<file path="src/rtl/snoop_cache_node_if.sv">
// snoop_cache_node_if: CPU request/response, shared-bus, snoop and flush signals of one cache node
interface snoop_cache_node_if #(
  parameter int ADDR_W = 8,
  parameter int DATA_W = 8
);
  logic              req_valid;
  logic              req_ready;
  logic              req_write;
  logic [ADDR_W-1:0] req_addr;
  logic [DATA_W-1:0] req_wdata;
  logic              rsp_valid;
  logic [DATA_W-1:0] rsp_rdata;
  logic              bus_req_valid;
  logic              bus_gnt;
  logic [1:0]        bus_cmd;
  logic [ADDR_W-1:0] bus_addr;
  logic [DATA_W-1:0] bus_data;
  logic [1:0]        bus_src;
  logic              bus_rsp_valid;
  logic [DATA_W-1:0] bus_rsp_data;
  logic              snoop_valid;
  logic [1:0]        snoop_cmd;
  logic [ADDR_W-1:0] snoop_addr;
  logic [1:0]        snoop_src;
  logic              flush_valid;
  logic [ADDR_W-1:0] flush_addr;
  logic [DATA_W-1:0] flush_data;
  modport master (
    input  req_valid, req_write, req_addr, req_wdata, bus_gnt, bus_rsp_valid, bus_rsp_data,
           snoop_valid, snoop_cmd, snoop_addr, snoop_src,
    output req_ready, rsp_valid, rsp_rdata, bus_req_valid, bus_cmd, bus_addr, bus_data, bus_src,
           flush_valid, flush_addr, flush_data
  );
  modport slave (
    output req_valid, req_write, req_addr, req_wdata, bus_gnt, bus_rsp_valid, bus_rsp_data,
           snoop_valid, snoop_cmd, snoop_addr, snoop_src,
    input  req_ready, rsp_valid, rsp_rdata, bus_req_valid, bus_cmd, bus_addr, bus_data, bus_src,
           flush_valid, flush_addr, flush_data
  );
endinterface

</file>
<file path="src/rtl/snoop_cache_node.sv">
// snoop_cache_node: direct-mapped MSI cache node serving one CPU and snooping a shared bus
module snoop_cache_node #(
  parameter int         ADDR_W  = 8,
  parameter int         DATA_W  = 8,
  parameter int         LINES   = 4,
  parameter logic [1:0] NODE_ID = 2'd0
) (
  input logic clock,
  input logic reset_n,
  snoop_cache_node_if.master io
);
  localparam int IDX_W = $clog2(LINES);
  localparam int TAG_W = ADDR_W - IDX_W;
  localparam logic [1:0] ST_I = 2'd0, ST_S = 2'd1, ST_M = 2'd2;
  localparam logic [1:0] C_WB = 2'd0, C_RM = 2'd1, C_WM = 2'd2, C_INV = 2'd3;
  typedef enum logic [2:0] {IDLE, LOOKUP, WB, MISS, INV, WAIT_RSP, DONE} state_e;
  state_e state_q, state_d;
  logic [1:0]        st_q   [LINES];
  logic [1:0]        st_d   [LINES];
  logic [TAG_W-1:0]  tag_q  [LINES];
  logic [TAG_W-1:0]  tag_d  [LINES];
  logic [DATA_W-1:0] data_q [LINES];
  logic [DATA_W-1:0] data_d [LINES];
  logic              wr_q;
  logic [ADDR_W-1:0] addr_q;
  logic [DATA_W-1:0] wdata_q;
  logic              flush_valid_q, flush_d;
  logic [ADDR_W-1:0] flush_addr_q;
  logic [DATA_W-1:0] flush_data_q;
  logic [IDX_W-1:0]  idx, sidx;
  logic [TAG_W-1:0]  tag, stag;
  logic [1:0]        sn_st;
  logic              hit, sn_hit, sn_chg, sn_here;
  always_comb begin
    idx     = addr_q[IDX_W-1:0];
    tag     = addr_q[ADDR_W-1:IDX_W];
    sidx    = io.snoop_addr[IDX_W-1:0];
    stag    = io.snoop_addr[ADDR_W-1:IDX_W];
    hit     = st_q[idx] != ST_I && tag_q[idx] == tag;
    sn_hit  = io.snoop_valid && io.snoop_src != NODE_ID && st_q[sidx] != ST_I && tag_q[sidx] == stag;
    flush_d = sn_hit && st_q[sidx] == ST_M && (io.snoop_cmd == C_RM || io.snoop_cmd == C_WM);
    sn_st   = (io.snoop_cmd == C_WM || (io.snoop_cmd == C_INV && st_q[sidx] == ST_S)) ? ST_I :
              flush_d ? ST_S : st_q[sidx];
    sn_chg  = sn_hit && sn_st != st_q[sidx];
    // a snoop altering the line we are working on preempts this cycle's decision
    sn_here = sn_chg && sidx == idx;
  end
  always_ff @(posedge clock or negedge reset_n) begin
    if (!reset_n) state_q <= IDLE;
    else state_q <= state_d;
  end
  always_comb begin
    state_d = state_q;
    case (state_q)
      IDLE:     state_d = io.req_valid ? LOOKUP : IDLE;
      LOOKUP:   state_d = sn_here ? LOOKUP :
                          hit ? ((!wr_q || st_q[idx] == ST_M) ? DONE : INV) :
                          (st_q[idx] == ST_M ? WB : MISS);
      WB:       state_d = io.bus_gnt ? MISS : WB;
      MISS:     state_d = io.bus_gnt ? WAIT_RSP : MISS;
      INV:      state_d = sn_here ? MISS : io.bus_gnt ? DONE : INV;
      WAIT_RSP: state_d = io.bus_rsp_valid ? DONE : WAIT_RSP;
      DONE:     state_d = IDLE;
      default:  state_d = IDLE;
    endcase
  end
  always_comb begin
    io.req_ready     = state_q == IDLE;
    io.rsp_valid     = state_q == DONE;
    io.rsp_rdata     = state_q == DONE ? data_q[idx] : '0;
    io.bus_req_valid = state_q inside {WB, MISS, INV};
    io.bus_cmd       = state_q == INV ? C_INV : state_q == MISS ? (wr_q ? C_WM : C_RM) : C_WB;
    io.bus_addr      = state_q == WB ? {tag_q[idx], idx} : state_q inside {MISS, INV} ? addr_q : '0;
    io.bus_data      = state_q == WB ? data_q[idx] : '0;
    io.bus_src       = NODE_ID;
    io.flush_valid   = flush_valid_q;
    io.flush_addr    = flush_addr_q;
    io.flush_data    = flush_data_q;
  end
  // snoop updates first; own-transaction updates on the same line take precedence after it
  always_comb begin
    st_d   = st_q;
    tag_d  = tag_q;
    data_d = data_q;
    if (sn_chg) st_d[sidx] = sn_st;
    if (state_q == LOOKUP && !sn_here && hit && wr_q && st_q[idx] == ST_M) data_d[idx] = wdata_q;
    if (state_q == WB && io.bus_gnt) st_d[idx] = ST_I;
    if (state_q == INV && !sn_here && io.bus_gnt) begin
      st_d[idx]   = ST_M;
      data_d[idx] = wdata_q;
    end
    if (state_q == WAIT_RSP && io.bus_rsp_valid) begin
      st_d[idx]   = wr_q ? ST_M : ST_S;
      tag_d[idx]  = tag;
      data_d[idx] = wr_q ? wdata_q : io.bus_rsp_data;
    end
  end
  always_ff @(posedge clock or negedge reset_n) begin
    if (!reset_n) begin
      for (int i = 0; i < LINES; i++) begin
        st_q[i]   <= ST_I;
        tag_q[i]  <= '0;
        data_q[i] <= '0;
      end
      wr_q          <= 1'b0;
      addr_q        <= '0;
      wdata_q       <= '0;
      flush_valid_q <= 1'b0;
      flush_addr_q  <= '0;
      flush_data_q  <= '0;
    end else begin
      st_q          <= st_d;
      tag_q         <= tag_d;
      data_q        <= data_d;
      flush_valid_q <= flush_d;
      flush_addr_q  <= flush_d ? io.snoop_addr : '0;
      flush_data_q  <= flush_d ? data_q[sidx] : '0;
      if (state_q == IDLE && io.req_valid) begin
        wr_q    <= io.req_write;
        addr_q  <= io.req_addr;
        wdata_q <= io.req_wdata;
      end
    end
  end
endmodule
</file>
<file path="src/flat_wrapper.sv">
// flat-port wrapper written by rule: the top's interface ports become plain ports
module snoop_cache_node_flat 
#(
  parameter int         ADDR_W  = 8,
  parameter int         DATA_W  = 8,
  parameter int         LINES   = 4,
  parameter logic [1:0] NODE_ID = 2'd0
)
  (clock, reset_n, io_req_valid, io_req_write, io_req_addr, io_req_wdata, io_bus_gnt, io_bus_rsp_valid, io_bus_rsp_data, io_snoop_valid, io_snoop_cmd, io_snoop_addr, io_snoop_src, io_req_ready, io_rsp_valid, io_rsp_rdata, io_bus_req_valid, io_bus_cmd, io_bus_addr, io_bus_data, io_bus_src, io_flush_valid, io_flush_addr, io_flush_data);
  snoop_cache_node_if #(.ADDR_W(ADDR_W), .DATA_W(DATA_W)) io_i ();
  input logic clock;
  input logic reset_n;
  input wire logic [$bits(io_i.req_valid)-1:0] io_req_valid;
  input wire logic [$bits(io_i.req_write)-1:0] io_req_write;
  input wire logic [$bits(io_i.req_addr)-1:0] io_req_addr;
  input wire logic [$bits(io_i.req_wdata)-1:0] io_req_wdata;
  input wire logic [$bits(io_i.bus_gnt)-1:0] io_bus_gnt;
  input wire logic [$bits(io_i.bus_rsp_valid)-1:0] io_bus_rsp_valid;
  input wire logic [$bits(io_i.bus_rsp_data)-1:0] io_bus_rsp_data;
  input wire logic [$bits(io_i.snoop_valid)-1:0] io_snoop_valid;
  input wire logic [$bits(io_i.snoop_cmd)-1:0] io_snoop_cmd;
  input wire logic [$bits(io_i.snoop_addr)-1:0] io_snoop_addr;
  input wire logic [$bits(io_i.snoop_src)-1:0] io_snoop_src;
  output wire logic [$bits(io_i.req_ready)-1:0] io_req_ready;
  output wire logic [$bits(io_i.rsp_valid)-1:0] io_rsp_valid;
  output wire logic [$bits(io_i.rsp_rdata)-1:0] io_rsp_rdata;
  output wire logic [$bits(io_i.bus_req_valid)-1:0] io_bus_req_valid;
  output wire logic [$bits(io_i.bus_cmd)-1:0] io_bus_cmd;
  output wire logic [$bits(io_i.bus_addr)-1:0] io_bus_addr;
  output wire logic [$bits(io_i.bus_data)-1:0] io_bus_data;
  output wire logic [$bits(io_i.bus_src)-1:0] io_bus_src;
  output wire logic [$bits(io_i.flush_valid)-1:0] io_flush_valid;
  output wire logic [$bits(io_i.flush_addr)-1:0] io_flush_addr;
  output wire logic [$bits(io_i.flush_data)-1:0] io_flush_data;
  assign io_i.req_valid = io_req_valid;
  assign io_i.req_write = io_req_write;
  assign io_i.req_addr = io_req_addr;
  assign io_i.req_wdata = io_req_wdata;
  assign io_i.bus_gnt = io_bus_gnt;
  assign io_i.bus_rsp_valid = io_bus_rsp_valid;
  assign io_i.bus_rsp_data = io_bus_rsp_data;
  assign io_i.snoop_valid = io_snoop_valid;
  assign io_i.snoop_cmd = io_snoop_cmd;
  assign io_i.snoop_addr = io_snoop_addr;
  assign io_i.snoop_src = io_snoop_src;
  assign io_req_ready = io_i.req_ready;
  assign io_rsp_valid = io_i.rsp_valid;
  assign io_rsp_rdata = io_i.rsp_rdata;
  assign io_bus_req_valid = io_i.bus_req_valid;
  assign io_bus_cmd = io_i.bus_cmd;
  assign io_bus_addr = io_i.bus_addr;
  assign io_bus_data = io_i.bus_data;
  assign io_bus_src = io_i.bus_src;
  assign io_flush_valid = io_i.flush_valid;
  assign io_flush_addr = io_i.flush_addr;
  assign io_flush_data = io_i.flush_data;
  snoop_cache_node #(.ADDR_W(ADDR_W), .DATA_W(DATA_W), .LINES(LINES), .NODE_ID(NODE_ID)) u_core (.clock(clock), .reset_n(reset_n), .io(io_i));
endmodule
</file>
<file path="config.mk">
export PLATFORM = ihp-sg13g2
export DESIGN_NAME = snoop_cache_node_flat
export DESIGN_NICKNAME = d
export VERILOG_FILES = /design/src/rtl/snoop_cache_node_if.sv /design/src/rtl/snoop_cache_node.sv /design/src/flat_wrapper.sv
export SDC_FILE = /design/constraint.sdc
export NUM_CORES = 1
export LEC_CHECK = 0
export BUFFER_PORTS_ARGS = -buffer_cell sg13g2_buf_2
export CORE_MARGIN = 20
export CORE_UTILIZATION = 56
export DETAILED_ROUTE_END_ITERATION = 16
export PLACE_DENSITY = 0.79
export SYNTH_ARGS = -nofsm -noshare
export SYNTH_HDL_FRONTEND = slang
export SYNTH_SLANG_ARGS = --single-unit
</file>
<file path="constraint.sdc">
create_clock -name clock -period 2 [get_ports clock]
set_input_delay 0.4 -clock clock [delete_from_list [all_inputs] [get_ports clock]]
set_output_delay 0.4 -clock clock [all_outputs]
set_load 0.02 [all_outputs]
</file>
# Word level (Yosys, flattened, before mapping)
# Index checks and enable logic that the tools add are counted.
dict set report word_totals {
  reg_bits 101
  input_bits 43
}
dict set report op_classes {
  magnitude_cmp 4
  eq_ne 16
  muxes 62
  n_bitwise 7
  reduce_logical 31
}
# cell n
set ops {}
lappend ops {{8-bit 2-to-1 mux} 16}
lappend ops {{32-bit bitwise mux} 3}
lappend ops {{32-bit 2-to-1 mux} 3}
lappend ops {{8-bit binary-select mux with 2-bit select} 2}
lappend ops {{6-bit 2-to-1 mux} 5}
lappend ops {{2-bit 2-to-1 mux} 14}
lappend ops {{6-bit binary-select mux with 2-bit select} 2}
lappend ops {{24-bit bitwise mux} 1}
lappend ops {{1-bit logical AND} 20}
lappend ops {{3-bit case mux with 6 select lines} 1}
lappend ops {{8-bit bitwise mux} 2}
lappend ops {{8-bit demux with 2-bit select} 1}
lappend ops {{6-bit demux with 2-bit select} 1}
lappend ops {{6-bit equality test} 2}
lappend ops {{3-bit 2-to-1 mux} 4}
lappend ops {{3-bit equality test, second input constant} 3}
lappend ops {{8-bit bitwise AND} 1}
lappend ops {{2-bit binary-select mux with 2-bit select} 2}
lappend ops {{2-bit demux with 2-bit select} 2}
lappend ops {{2-bit equality test, second input constant} 4}
lappend ops {{8-bit NOT} 1}
lappend ops {{2-bit nonzero test} 4}
lappend ops {{3-bit by 2-bit equality test with 1-bit output, second input constant} 2}
lappend ops {{3-bit greater-or-equal comparator, second input constant} 2}
lappend ops {{other kinds (14)} 22}

# Longest topological paths before layout
# Gate-level depths: netlist of the first run.
dict set report logic_depth {
  ltp_word 24
  depth_mapped 11
  depth_no_buf 7
}

# Worst setup path before layout of the first run
# OpenSTA, ideal clock, no wires.
dict set report synth_timing {
  path_type {input to register}
  from {in io_snoop_addr[0]}
  to {reg u_core.data_q[4] (netlist name)}
  setup_ps 122
  arrival_time_ps 1580
  required_ps 1878
  slack_ps 299
  cell_stages 10
  n_path_buf 3
  cell_sequence {buf_8 -> mux4_1 -> nor2_1 -> or4_1 -> a21oi_2 -> and4_1 -> buf_2 -> buf_2 -> o21ai_1 -> nand4_1}
}
dict set report synth_via {
  elab_chain_len 24
}
# element line_no
set synth_lines {}
lappend synth_lines {{start: declaration} flat_wrapper.sv:22} ;# input wire logic [$bits(io_i.snoop_addr)-1:0] io_snoop_addr;
lappend synth_lines {{parallel branches: the longest is 13 deep, another holds 6-bit binary-select mux with 2-bit select} --}
lappend synth_lines {{1-bit logical AND (*)} snoop_cache_node.sv:46} ;# sn_here = sn_chg && sidx == idx;
lappend synth_lines {{1-bit logical NOT (*)} {snoop_cache_node.sv:86, snoop_cache_node.sv:88}}
lappend synth_lines {{1-bit logical AND (4 in series)} snoop_cache_node.sv:86} ;# if (state_q == LOOKUP && !sn_here && hit && wr_q && st_q[idx] == ST_M) data_d[idx] = wdata_q;
lappend synth_lines {{32-bit 2-to-1 mux} snoop_cache_node.sv:86}
lappend synth_lines {{32-bit bitwise mux} snoop_cache_node.sv:90} ;# data_d[idx] = wdata_q;
lappend synth_lines {{32-bit 2-to-1 mux (*)} snoop_cache_node.sv:88} ;# if (state_q == INV && !sn_here && io.bus_gnt) begin
lappend synth_lines {{32-bit bitwise mux} snoop_cache_node.sv:95} ;# data_d[idx] = wr_q ? wdata_q : io.bus_rsp_data;
lappend synth_lines {{32-bit 2-to-1 mux (*)} snoop_cache_node.sv:92} ;# if (state_q == WAIT_RSP && io.bus_rsp_valid) begin
lappend synth_lines {{end signal: assignment} snoop_cache_node.sv:114} ;# data_q <= data_d;
lappend synth_lines {{end: declaration} snoop_cache_node.sv:22} ;# logic [DATA_W-1:0] data_q [LINES];
# Every way passes the cells marked *. The select of a mux whose other input is x is not followed.
# A chain may end at the register's enable or synchronous reset.

# Worst setup path in the final report of the first run
dict set report layout_timing {
  from {reg u_core.addr_q[0]}
  to {reg u_core.data_q[0] (netlist name)}
}
dict set report layout_via {
  elab_chain_len 14
}
# element line_no
set layout_lines {}
lappend layout_lines {{start: declaration} snoop_cache_node.sv:25} ;# logic [ADDR_W-1:0] addr_q;
lappend layout_lines {{start signal: assignment} snoop_cache_node.sv:120} ;# addr_q <= io.req_addr;
lappend layout_lines {{2-bit NOT with 3-bit output} --}
lappend layout_lines {{6-bit binary-select mux with 2-bit select / 2-bit binary-select mux with 2-bit select (equally long branches)} {snoop_cache_node.sv:39, snoop_cache_node.sv:86}}
lappend layout_lines {{6-bit 2-to-1 mux (not written as such) / 2-bit 2-to-1 mux (equally long branches) (2 in series)} {snoop_cache_node.sv:39, snoop_cache_node.sv:86}}
lappend layout_lines {{6-bit equality test / 2-bit nonzero test (equally long branches)} snoop_cache_node.sv:39} ;# hit = st_q[idx] != ST_I && tag_q[idx] == tag;
lappend layout_lines {{1-bit logical AND} snoop_cache_node.sv:39}
lappend layout_lines {{1-bit logical AND (3 in series)} snoop_cache_node.sv:86}
lappend layout_lines {{32-bit 2-to-1 mux} snoop_cache_node.sv:86}
lappend layout_lines {{32-bit bitwise mux} snoop_cache_node.sv:90}
lappend layout_lines {{32-bit 2-to-1 mux} snoop_cache_node.sv:88}
lappend layout_lines {{32-bit bitwise mux} snoop_cache_node.sv:95}
lappend layout_lines {{32-bit 2-to-1 mux (*)} snoop_cache_node.sv:92}
# Mark *: on every way between the ends. The rest lies on a longest branch, timed or not. The select of a mux whose other input is x is not followed.

==> summary.txt, run 1 <==
Setup path
  – Slowest cell on the critical path: mux4_1
  – CP endpoint kind: flip-flop
  – Buf/Inv on CP: 1
  – Crit path max fanout: 8
  – CP max stage delay: 320 ps
  – Worst endpoint required time: 2170 ps
  – CP cell instances: mux4_1 > xnor2_1 > nand4_1 > nor2_1 > a21o_1 > buf_2 > nand4_1 > nand4_1
  – Crit path max-delay family: simple AND/OR/NAND/NOR gates
  – Reg2reg path depth: 8
  – WP depth: 8
  – Worst r2r src: u_core.addr_q[0]$_DFFE_PN0P_
  – Worst R2R Setup Slack: 130 ps
  – Worst endpoint data arrival time: 2040 ps
  – CP dominant cell by count: nand4_1
  – CP Class: reg -> reg
  – Startpoint Class: flip-flop
  – Reg2reg end: u_core.data_q[0]$_DFF_PN0_

Global route
  – First-pass GRT wire length: 41,800 microns
  – Global route hottest layer: Metal2
  – Initial antenna violation count: 0
  – Vias in the first global route: 5,926
  – Metal3 GRT Util: 18.6%
  – Gr ovfl total: 0
  – Tot GR Track Use: 10.7%
  – GR Util Metal2: 24.8%
  – Metal4 usage: 0.184%
  – Largest net degree at the start of global routing: 17

Die
  – I/O Pins: 91
  – Die Span Y: 186 microns
  – Die area: 34,400 sq um
  – Starting density of the core: 58.5%
  – Rows: 37
  – Die X: 186 microns
  – Core Region: 20,300 sq um
  – # Taps: 0

Route
  – Antenna-violating nets left: 0
  – Via count: 5,957
  – Total length of routed wires: 27,000 microns
  – Pre-antenna DRT Iters: 4
  – Vias per cell: 6.91
  – Drt drc: 0
  – DR WL/cell: 31.3 microns
  – Metal2 wire length: 12,100 microns
  – Metal3 wire len: 13,400 microns
  – 1st-iter DRT viols: 494
  – Metal4 wire len: 1400 microns

Pwr
  – VDD IR max: 8.03 mV
  – Leak: 502 nW
  – Pwr Density: 645 nW/um^2

STA
  – Part of the cycle the worst path needs: 93.5%
  – Worst clock skew: 8.55 ps
  – Setup violations, final: 0
  – Slew HR: 82.4%
  – Endpoints failing hold: 0
  – Fmax: 0.535 GHz
  – Min cycle time layout: 1870 ps
  – Max-fanout violation count: 1
  – Max-slew violation count: 0
  – Slew @ Worst Pin: 441 ps
  – Fin Setup TNS: 0 ps
  – RSZ-0062 raised after global routing: no

Cells and area
  – Post-Layout Cell Count: 862
  – Most common cell after layout, fill and taps aside: and2_1
  – Share of layout cells above drive strength 1: 14.7%
  – Ant diodes: 0
  – Area added between synthesis and finish: 15.8%
  – Final nets: 896
  – Commonest non-fill, non-tap cells in the layout: 125 x and2_1, 99 x dfrbpq_1, 97 x buf_2

Yosys
  – Synth Warn #: 1
  – Top cells by area, synth: dfrbpq_1 42%, and2_1 9.6%, mux4_1 9.3%, mux2_1 7.5%, nand4_1 4.3%
  – Post-synthesis cell count: 712
  – Yosys cell types: 34
  – Sequential fraction of the synthesis area: 41.7%
  – Syn avg cell area: 16.7 sq um
  – Cell taking the most area after synthesis: dfrbpq_1
  – Top-area cell type share of the netlist area: 41.7%
  – Prevailing post-synth register cell: dfrbpq_1
  – Number of synthesized register bits: 101
  – Cell Area, Synth: 11,900 sq um

Outcome
  – Failing checks: max-fanout violations
  – Status: finished with violations

Placement
  – Placed cells: 834
  – Input/output buffers: 88
  – DPL Wire Length: 20,900 microns
  – Gpl congestion: 0.532

Hold path
  – Worst Hold Endpoint: u_core.io.flush_addr[2]$_DFF_PN0_
  – WHS Path Cells: 2
  – HP Class: in -> reg
  – Hold Startpoint: io_snoop_addr[2]

Clock tree
  – Reg clk slew, reported paths: 30 ps
  – TritonCTS clock tree: built
  – Post-CTS Setup Bufs: 0
  – Root Driver: buf_8
  – Clk Latency, worst-skew pair: 300 ps
  – Clk buf depth: 2
  – CTS sink count: 101
  – H-tree level count: 4
  – Clock buffer count from CTS: 17

Run
  – Max_cap viols: 0
==> registers in the layout, indices dropped and copies added, names as in the netlist <==
register and cells:
u_core.tag_q 24, u_core.data_q 32, u_core.io.flush_valid 1, u_core.io.flush_addr 8, u_core.st_q 8, u_core.wdata_q 8, u_core.wr_q 1, u_core.addr_q 8
u_core.state_q 3, u_core.io.flush_data 8
==> timing repair <==
item / CTS / global route
resized for setup: 2 / 2
gates cloned: 0 / 0
hold buffers: 0 / 0
endpoints found under the setup margin: 16 / 33
==> cells by family after synthesis <==
group           Yosys count  share of synthesized area, %
other cells               1                        0.0612
compound gates          116                          9.22
simple gates            315                          24.4
xor+xnor                 15                          1.84
flops                   101                          41.7
buf+inv                  86                          6.00
mux                      78                          16.8
==> power by group <==
group / total (W) / switching, W / internal (W)
Clock: 0.00183 / 0.000612 / 0.00121
Combinational: 0.00313 / 0.00153 / 0.00161
Sequential: 0.00389 / 0.000477 / 0.00342
==> cell type report <==
cell class / instances / area (sq um)
fillers: 966 / 6540
multi-input cells: 524 / 6190
flip-flops and latches: 101 / 4950
repair buffers: 191 / 1670
clock buffers: 17 / 749
inverters: 16 / 88.9
clock inverters: 11 / 59.9
tie cells: 2 / 14.5
==> layer usage <==
| layer | vias up | share of wire (%) |
|---|---|---|
| Metal2 | 2784 | 45 |
| Metal3 | 264 | 50 |
| Metal1 | 2902 | - |
| Metal5 | - | 0.21 |
| Metal4 | 7 | 5.2 |
==> cell usage after synthesis, types with 2 or more instances <==
cell type  count
a21o_1         4
a21oi_1       47
a22oi_1        9
and2_1       125
and4_1         6
buf_1         48
buf_2         15
buf_4          3
buf_8          4
dfrbpq_1     101
inv_1         15
mux2_1        49
mux4_1        29
nand2_1       37
nand2b_1      10
nand3_1       26
nand3b_1       2
nand4_1       47
nor2_1        26
nor2b_1       21
nor3_1         5
o21ai_1       54
or2_1          4
or3_1          2
xnor2_1       12
xor2_1         3
==> through the flow <==
step	hold slack, ps	utilization (%)	setup slack, ps	area [sq um]	total power (W)
after floorplan	308	-	299	11900	0.00610
after global placement	321	63.7	115	12900	0.00686
after detailed placement	324	63.7	27.4	12900	0.00696
after CTS	224	67.7	7.57	13700	0.00883
after global routing	225	67.7	1.92	13700	0.00927
final	260	67.7	129	13700	0.00885
==> worst reg2reg max path, stage by stage (launching register included) <==
cell and delay, ps:
dfrbpq_2 270, mux4_1 320, xnor2_1 110, nand4_1 210
nor2_1 150, a21o_1 270, buf_2 190, nand4_1 150
nand4_1 70
==> worst max-delay path by stage <==
stage / startpoint / to / slack, ps
floorplan: io_snoop_addr[0] / u_core.data_q[4]$_DFF_PN0_ / 300
global placement: io_snoop_addr[0] / u_core.data_q[25]$_DFF_PN0_ / 110
detailed placement: io_snoop_addr[1] / u_core.data_q[18]$_DFF_PN0_ / 30
CTS: u_core.addr_q[0]$_DFFE_PN0P_ / io_rsp_rdata[6] / 8
global route: u_core.state_q[1]$_DFF_PN0_ / io_bus_data[3] / 2
finish: u_core.addr_q[0]$_DFFE_PN0P_ / u_core.data_q[0]$_DFF_PN0_ / 130
Note: power is estimated with default switching activity, not from simulation.
==> run 2, diff against run 1 <==
==> constraint.sdc (replaced) <==
create_clock -name clock -period 2.4 [get_ports clock]
set_input_delay 0.48 -clock clock [delete_from_list [all_inputs] [get_ports clock]]
set_output_delay 0.48 -clock clock [all_outputs]
set_load 0.02 [all_outputs]
==> run 2 against run 1 <==
  * The run still ends with max-fanout violations unresolved
  * Wire length down 3.8%
  * Utilization down 0.47 points
  * Sequential cell count unchanged
  * First-iteration DRC count down 29%
  * Sequential power down 17%
  * Combinational power down 19%
  * Sequential share of layout area up 0.22 points
  * Largest cell class unchanged
  * Critical path depth down 3
  * Non-clock buffer count down 9
  * Clock-buffer cell count unchanged
==> summary.txt, run 2 (synthesis gave the netlist of run 1 again) <==
Route
  – Drt drc: 0
  – Metal2 wire length: 12,000 microns
  – Metal3 wire len: 12,900 microns
  – DR WL/cell: 30.4 microns
  – Vias per cell: 6.79
  – 1st-iter DRT viols: 352
  – Via count: 5,795
  – Pre-antenna DRT Iters: 4
  – Metal4 wire len: 983 microns
  – Antenna-violating nets left: 0
  – Total length of routed wires: 25,900 microns

Cells and area
  – Final nets: 887
  – Most common cell after layout, fill and taps aside: and2_1
  – Commonest non-fill, non-tap cells in the layout: 125 x and2_1, 101 x dfrbpq_1, 92 x buf_2
  – Share of layout cells above drive strength 1: 14.0%
  – Area added between synthesis and finish: 15.0%
  – Final Cell Area: 13,600 sq um
  – Reg with most FFs: u_core.data_q
  – Ant diodes: 0
  – Max FFs per register: 32
  – Fill cells: 964
  – Post-Layout Cell Count: 853
  – Top flop regs: u_core.data_q x32, u_core.tag_q x24

Clock tree
  – Clk buf depth: 2
  – Clk Latency, worst-skew pair: 300 ps
  – H-tree level count: 4
  – Clock buffer count from CTS: 17
  – Reg clk slew, reported paths: 30 ps
  – Post-CTS Setup Bufs: 0
  – Post-CTS Resized: 0
  – Root Driver: buf_8
  – TritonCTS clock tree: built
  – Cts hold-fix bufs: 0
  – CTS sink count: 101

STA
  – Fmax: 0.455 GHz
  – Fin Setup TNS: 0 ps
  – Endpoints failing hold: 0
  – Slew @ Worst Pin: 456 ps
  – Slew HR: 81.8%
  – Crit path setup slack, layout: 204 ps
  – Max-fanout violation count: 1
  – Setup violations, final: 0
  – Min cycle time layout: 2200 ps
  – Worst clock skew: 4.11 ps
  – Max-slew violation count: 0
  – RSZ-0062 raised after global routing: no
  – Part of the cycle the worst path needs: 91.5%

Pwr
  – NetSw: 0.00216 W
  – Pint: 0.00516 W
  – Pwr Density: 537 nW/um^2
  – Clk pwr share: 20.9%
  – Leak: 509 nW
  – Seq pwr share: 44.3%
  – VDD IR max: 5.54 mV
  – Switching part of the total: 29.5%
  – Combinational group share of total power: 34.9%

Die
  – Core Region: 20,300 sq um
  – Die area: 34,400 sq um
  – Rows: 37
  – # Taps: 0
  – I/O Pins: 91
  – Die X: 186 microns
  – Starting density of the core: 58.5%
  – Die Span Y: 186 microns

Setup path
  – CP Class: reg -> out
  – CP endpoint kind: output pin
  – Worst endpoint data arrival time: 1720 ps
  – Crit path max fanout: 8
  – Worst endpoint required time: 1920 ps
  – Startpoint Class: flip-flop

Run
  – Max_cap viols: 0

Placement
  – DPL Wire Length: 20,300 microns
  – Gpl congestion: 0.534
  – Placement Cell Area: 12,800 sq um
  – Placed cells: 825
  – Input/output buffers: 88
  – DP Worst Slack: 195 ps

Outcome
  – Failing checks: max-fanout violations
  – Status: finished with violations

Global route
  – Vias in the first global route: 5,872
  – Initial antenna violation count: 0
  – Largest net degree at the start of global routing: 17
  – Tot GR Track Use: 10.3%
  – First-pass GRT wire length: 40,200 microns
  – Gr ovfl total: 0

Hold path
  – HP Class: reg -> reg
run 2: per-stage QoR:
stage               util (%)  hold WS, ps  total power [W]
floorplan                  -          308          0.00508
finish                  67.3          335          0.00732
detailed placement      63.3          327          0.00576
CTS                     67.3          320          0.00731
global placement        63.3          319          0.00567
global route            67.3          317          0.00766
run 2: path summary, 6_finish.rpt:
| path | start | to | slack [ps] | depth (start not counted) |
|---|---|---|---|---|
| max in group asynchronous | reset_n | u_core.data_q[0]$_DFF_PN0_ | 1390 | 4 |
| setup / recovery | u_core.addr_q[0]$_DFFE_PN0P_ | io_rsp_rdata[6] | 200 | 5 |
| setup reg to reg | u_core.addr_q[0]$_DFFE_PN0P_ | u_core.data_q[2]$_DFF_PN0_ | 270 | 8 |
| hold / removal | u_core.tag_q[1]$_DFFE_PN0P_ | u_core.tag_q[1]$_DFFE_PN0P_ | 340 | 1 |
| hold reg to reg | u_core.tag_q[1]$_DFFE_PN0P_ | u_core.tag_q[1]$_DFFE_PN0P_ | 340 | 1 |
| min in group asynchronous | reset_n | u_core.tag_q[7]$_DFFE_PN0P_ | 430 | 1 |
run 2: layer usage:
metal   track usage, %  vias up  share of wire (%)
Metal2            23.5     2717                 46
Metal1               -     2879                  -
Metal4          0.0395        2                3.8
Metal5               0        -               0.19
Metal3            18.2      197                 50
run 2: layout make-up:
class	instances	area, sq um	area share (%)
Clock inverter	11	59.9	0.439
Sequential cell	101	4950	36.3
Inverter	16	88.9	0.652
Multi-Input combinational cell	524	6190	45.4
Timing Repair Buffer	182	1580	11.6
Clock buffer	17	749	5.49
Tie cell	2	14.5	0.106
run 2: power groups by stage:
stage | clock, W | combinational, W | sequential (W)
2_1_floorplan | 0 | 0.00207 | 0.00301
3_3_place_gp | 0 | 0.00244 | 0.00323
3_5_place_dp | 0 | 0.00251 | 0.00325
4_1_cts | 0.00154 | 0.00253 | 0.00324
5_1_grt | 0.00160 | 0.00276 | 0.00330
6_report | 0.00153 | 0.00255 | 0.00324
run 2: critical path: stages, from the launching register on:
cell and delay (ps):
dfrbpq_1 370, buf_1 250, buf_1 290, mux4_1 300, nor2b_1 80, buf_2 110
==> run 3, diff against run 2 <==
--- a/config.mk
+++ b/config.mk
@@ -6,7 +6,6 @@
 export NUM_CORES = 1
 export LEC_CHECK = 0
 export BUFFER_PORTS_ARGS = -buffer_cell sg13g2_buf_2
-export CORE_MARGIN = 20
 export CORE_UTILIZATION = 56
 export DETAILED_ROUTE_END_ITERATION = 16
 export PLACE_DENSITY = 0.79
==> run 3 against run 2 <==
  * Global-route usage rose by 1.0 points
  * Setup slack got worse by 65 ps
  * First-iteration DRC count rose by 19%
  * Non-clock buffer count fell by 2
  * The flow still finishes with violations (max-fanout violations)
  * Largest power group unchanged
==> summary.txt, run 3 (synthesis gave the netlist of run 1 again) <==
Die
  – Die area: 32,600 sq um
  – Die X: 181 microns
  – Core Region: 20,800 sq um
  – Die Span Y: 181 microns
  – Rows: 38
  – Starting density of the core: 57.0%
  – I/O Pins: 91
  – # Taps: 0

Global route
  – Initial antenna violation count: 0
  – First-pass GRT wire length: 42,700 microns
  – Gr ovfl total: 0
  – Largest net degree at the start of global routing: 17
  – Vias in the first global route: 6,059
  – Tot GR Track Use: 11.3%

STA
  – Slew HR: 78.0%
  – Endpoints failing hold: 0
  – Min cycle time layout: 2260 ps
  – Part of the cycle the worst path needs: 94.2%
  – Slew @ Worst Pin: 552 ps
  – Max-slew violation count: 0
  – Worst clock skew: 5.11 ps
  – Fmax: 0.442 GHz
  – Fin Setup TNS: 0 ps
  – Min Hold Slack: 342 ps
  – Max-fanout violation count: 1
  – Crit path setup slack, layout: 139 ps
  – Setup violations, final: 0
  – RSZ-0062 raised after global routing: no

Run
  – Max_cap viols: 0

Cells and area
  – Ant diodes: 0
  – Share of layout cells above drive strength 1: 14.2%
  – Top flop regs: u_core.data_q x32, u_core.tag_q x24
  – Fill cells: 1,025
  – Multi-input logic area: 6190 sq um
  – Commonest non-fill, non-tap cells in the layout: 125 x and2_1, 101 x dfrbpq_1, 99 x buf_2
  – Most common cell after layout, fill and taps aside: and2_1
  – Final nets: 885
  – Area added between synthesis and finish: 14.4%
  – Storage cell area: 4950 sq um
  – Reg with most FFs: u_core.data_q
  – Max FFs per register: 32

Setup path
  – Worst endpoint data arrival time: 1780 ps
  – Worst endpoint required time: 1920 ps
  – Worst R2R Setup Slack: 170 ps
  – CP endpoint kind: output pin
  – Crit path max fanout: 8
  – Startpoint Class: flip-flop
  – CP Class: reg -> out

Clock tree
  – Clk buf depth: 2
  – Clk Latency, worst-skew pair: 300 ps
  – Clock buffer count from CTS: 17
  – CTS sink count: 101
  – Cts hold-fix bufs: 0
  – Post-CTS Resized: 0
  – H-tree level count: 4
  – Post-CTS Setup Bufs: 0
  – TritonCTS clock tree: built
  – Reg clk slew, reported paths: 30 ps
  – Root Driver: buf_8

Route
  – 1st-iter DRT viols: 420
  – Vias per cell: 6.94
  – Total length of routed wires: 27,300 microns
  – Drt drc: 0
  – Via count: 5,909
  – Antenna-violating nets left: 0
  – Pre-antenna DRT Iters: 4
  – DR WL/cell: 32.1 microns

Outcome
  – Failing checks: max-fanout violations
  – Status: finished with violations

Pwr
  – VDD IR max: 16.7 mV
  – Pwr Density: 545 nW/um^2
  – Leak: 543 nW

Placement
  – DP Worst Slack: 116 ps
  – Input/output buffers: 88
  – DPL Wire Length: 20,700 microns
  – Gpl congestion: 0.514

Hold path
  – HP Class: reg -> reg
-- run 3: critical path: stages, from the launching register on --
cell      delay [ps]
dfrbpq_1         370
buf_1            190
buf_1            360
mux4_1           360
nor2b_1           90
buf_2            100
-- run 3: final timing paths --
check | cells past startpoint | from | endpoint
setup / recovery | 5 | u_core.addr_q[1]$_DFFE_PN0P_ | io_rsp_rdata[0]
hold / removal | 1 | u_core.tag_q[19]$_DFFE_PN0P_ | u_core.tag_q[19]$_DFFE_PN0P_
setup reg to reg | 9 | u_core.addr_q[0]$_DFFE_PN0P_ | u_core.data_q[0]$_DFF_PN0_
hold reg to reg | 1 | u_core.tag_q[19]$_DFFE_PN0P_ | u_core.tag_q[19]$_DFFE_PN0P_
max in group asynchronous | 4 | reset_n | u_core.wdata_q[3]$_DFFE_PN0P_
min in group asynchronous | 1 | reset_n | u_core.st_q[5]$_DFF_PN0_
-- run 3: where the power goes --
| part | total [W] | internal [W] | switching [W] |
|---|---|---|---|
| clock | 0.00154 | 0.00101 | 0.000532 |
| sequential | 0.00323 | 0.00284 | 0.000388 |
| combinational | 0.00262 | 0.00131 | 0.00131 |
| total | 0.00739 | 0.00517 | 0.00223 |
-- run 3: layout make-up --
class	instances	area share, %
inverter	16	0.655
tie	2	0.107
clock buffer	17	5.52
multi-input combinational	524	45.7
sequential	101	36.5
timing repair buffer	180	11.1
clock inverter	11	0.441
-- run 3: per-layer routing --
metal	track usage [%]	vias up	wire length [microns]
Metal5	0	-	42
Metal4	0.192	8	1160
Metal3	18.8	251	13100
Metal2	27.3	2767	13000
Metal1	-	2883	-
-- run 3: stage by stage --
stage / power (W) / cell area [sq um] / utilization [%] / cells
3_3_place_gp: 0.00570 / 12800 / 61.3 / 823
4_1_cts: 0.00735 / 13600 / 65.1 / 851
6_report: 0.00739 / 13600 / 65.1 / 851
3_5_place_dp: 0.00578 / 12800 / 61.3 / 823
2_1_floorplan: 0.00508 / 11900 / - / 713
5_1_grt: 0.00773 / 13600 / 65.1 / 851
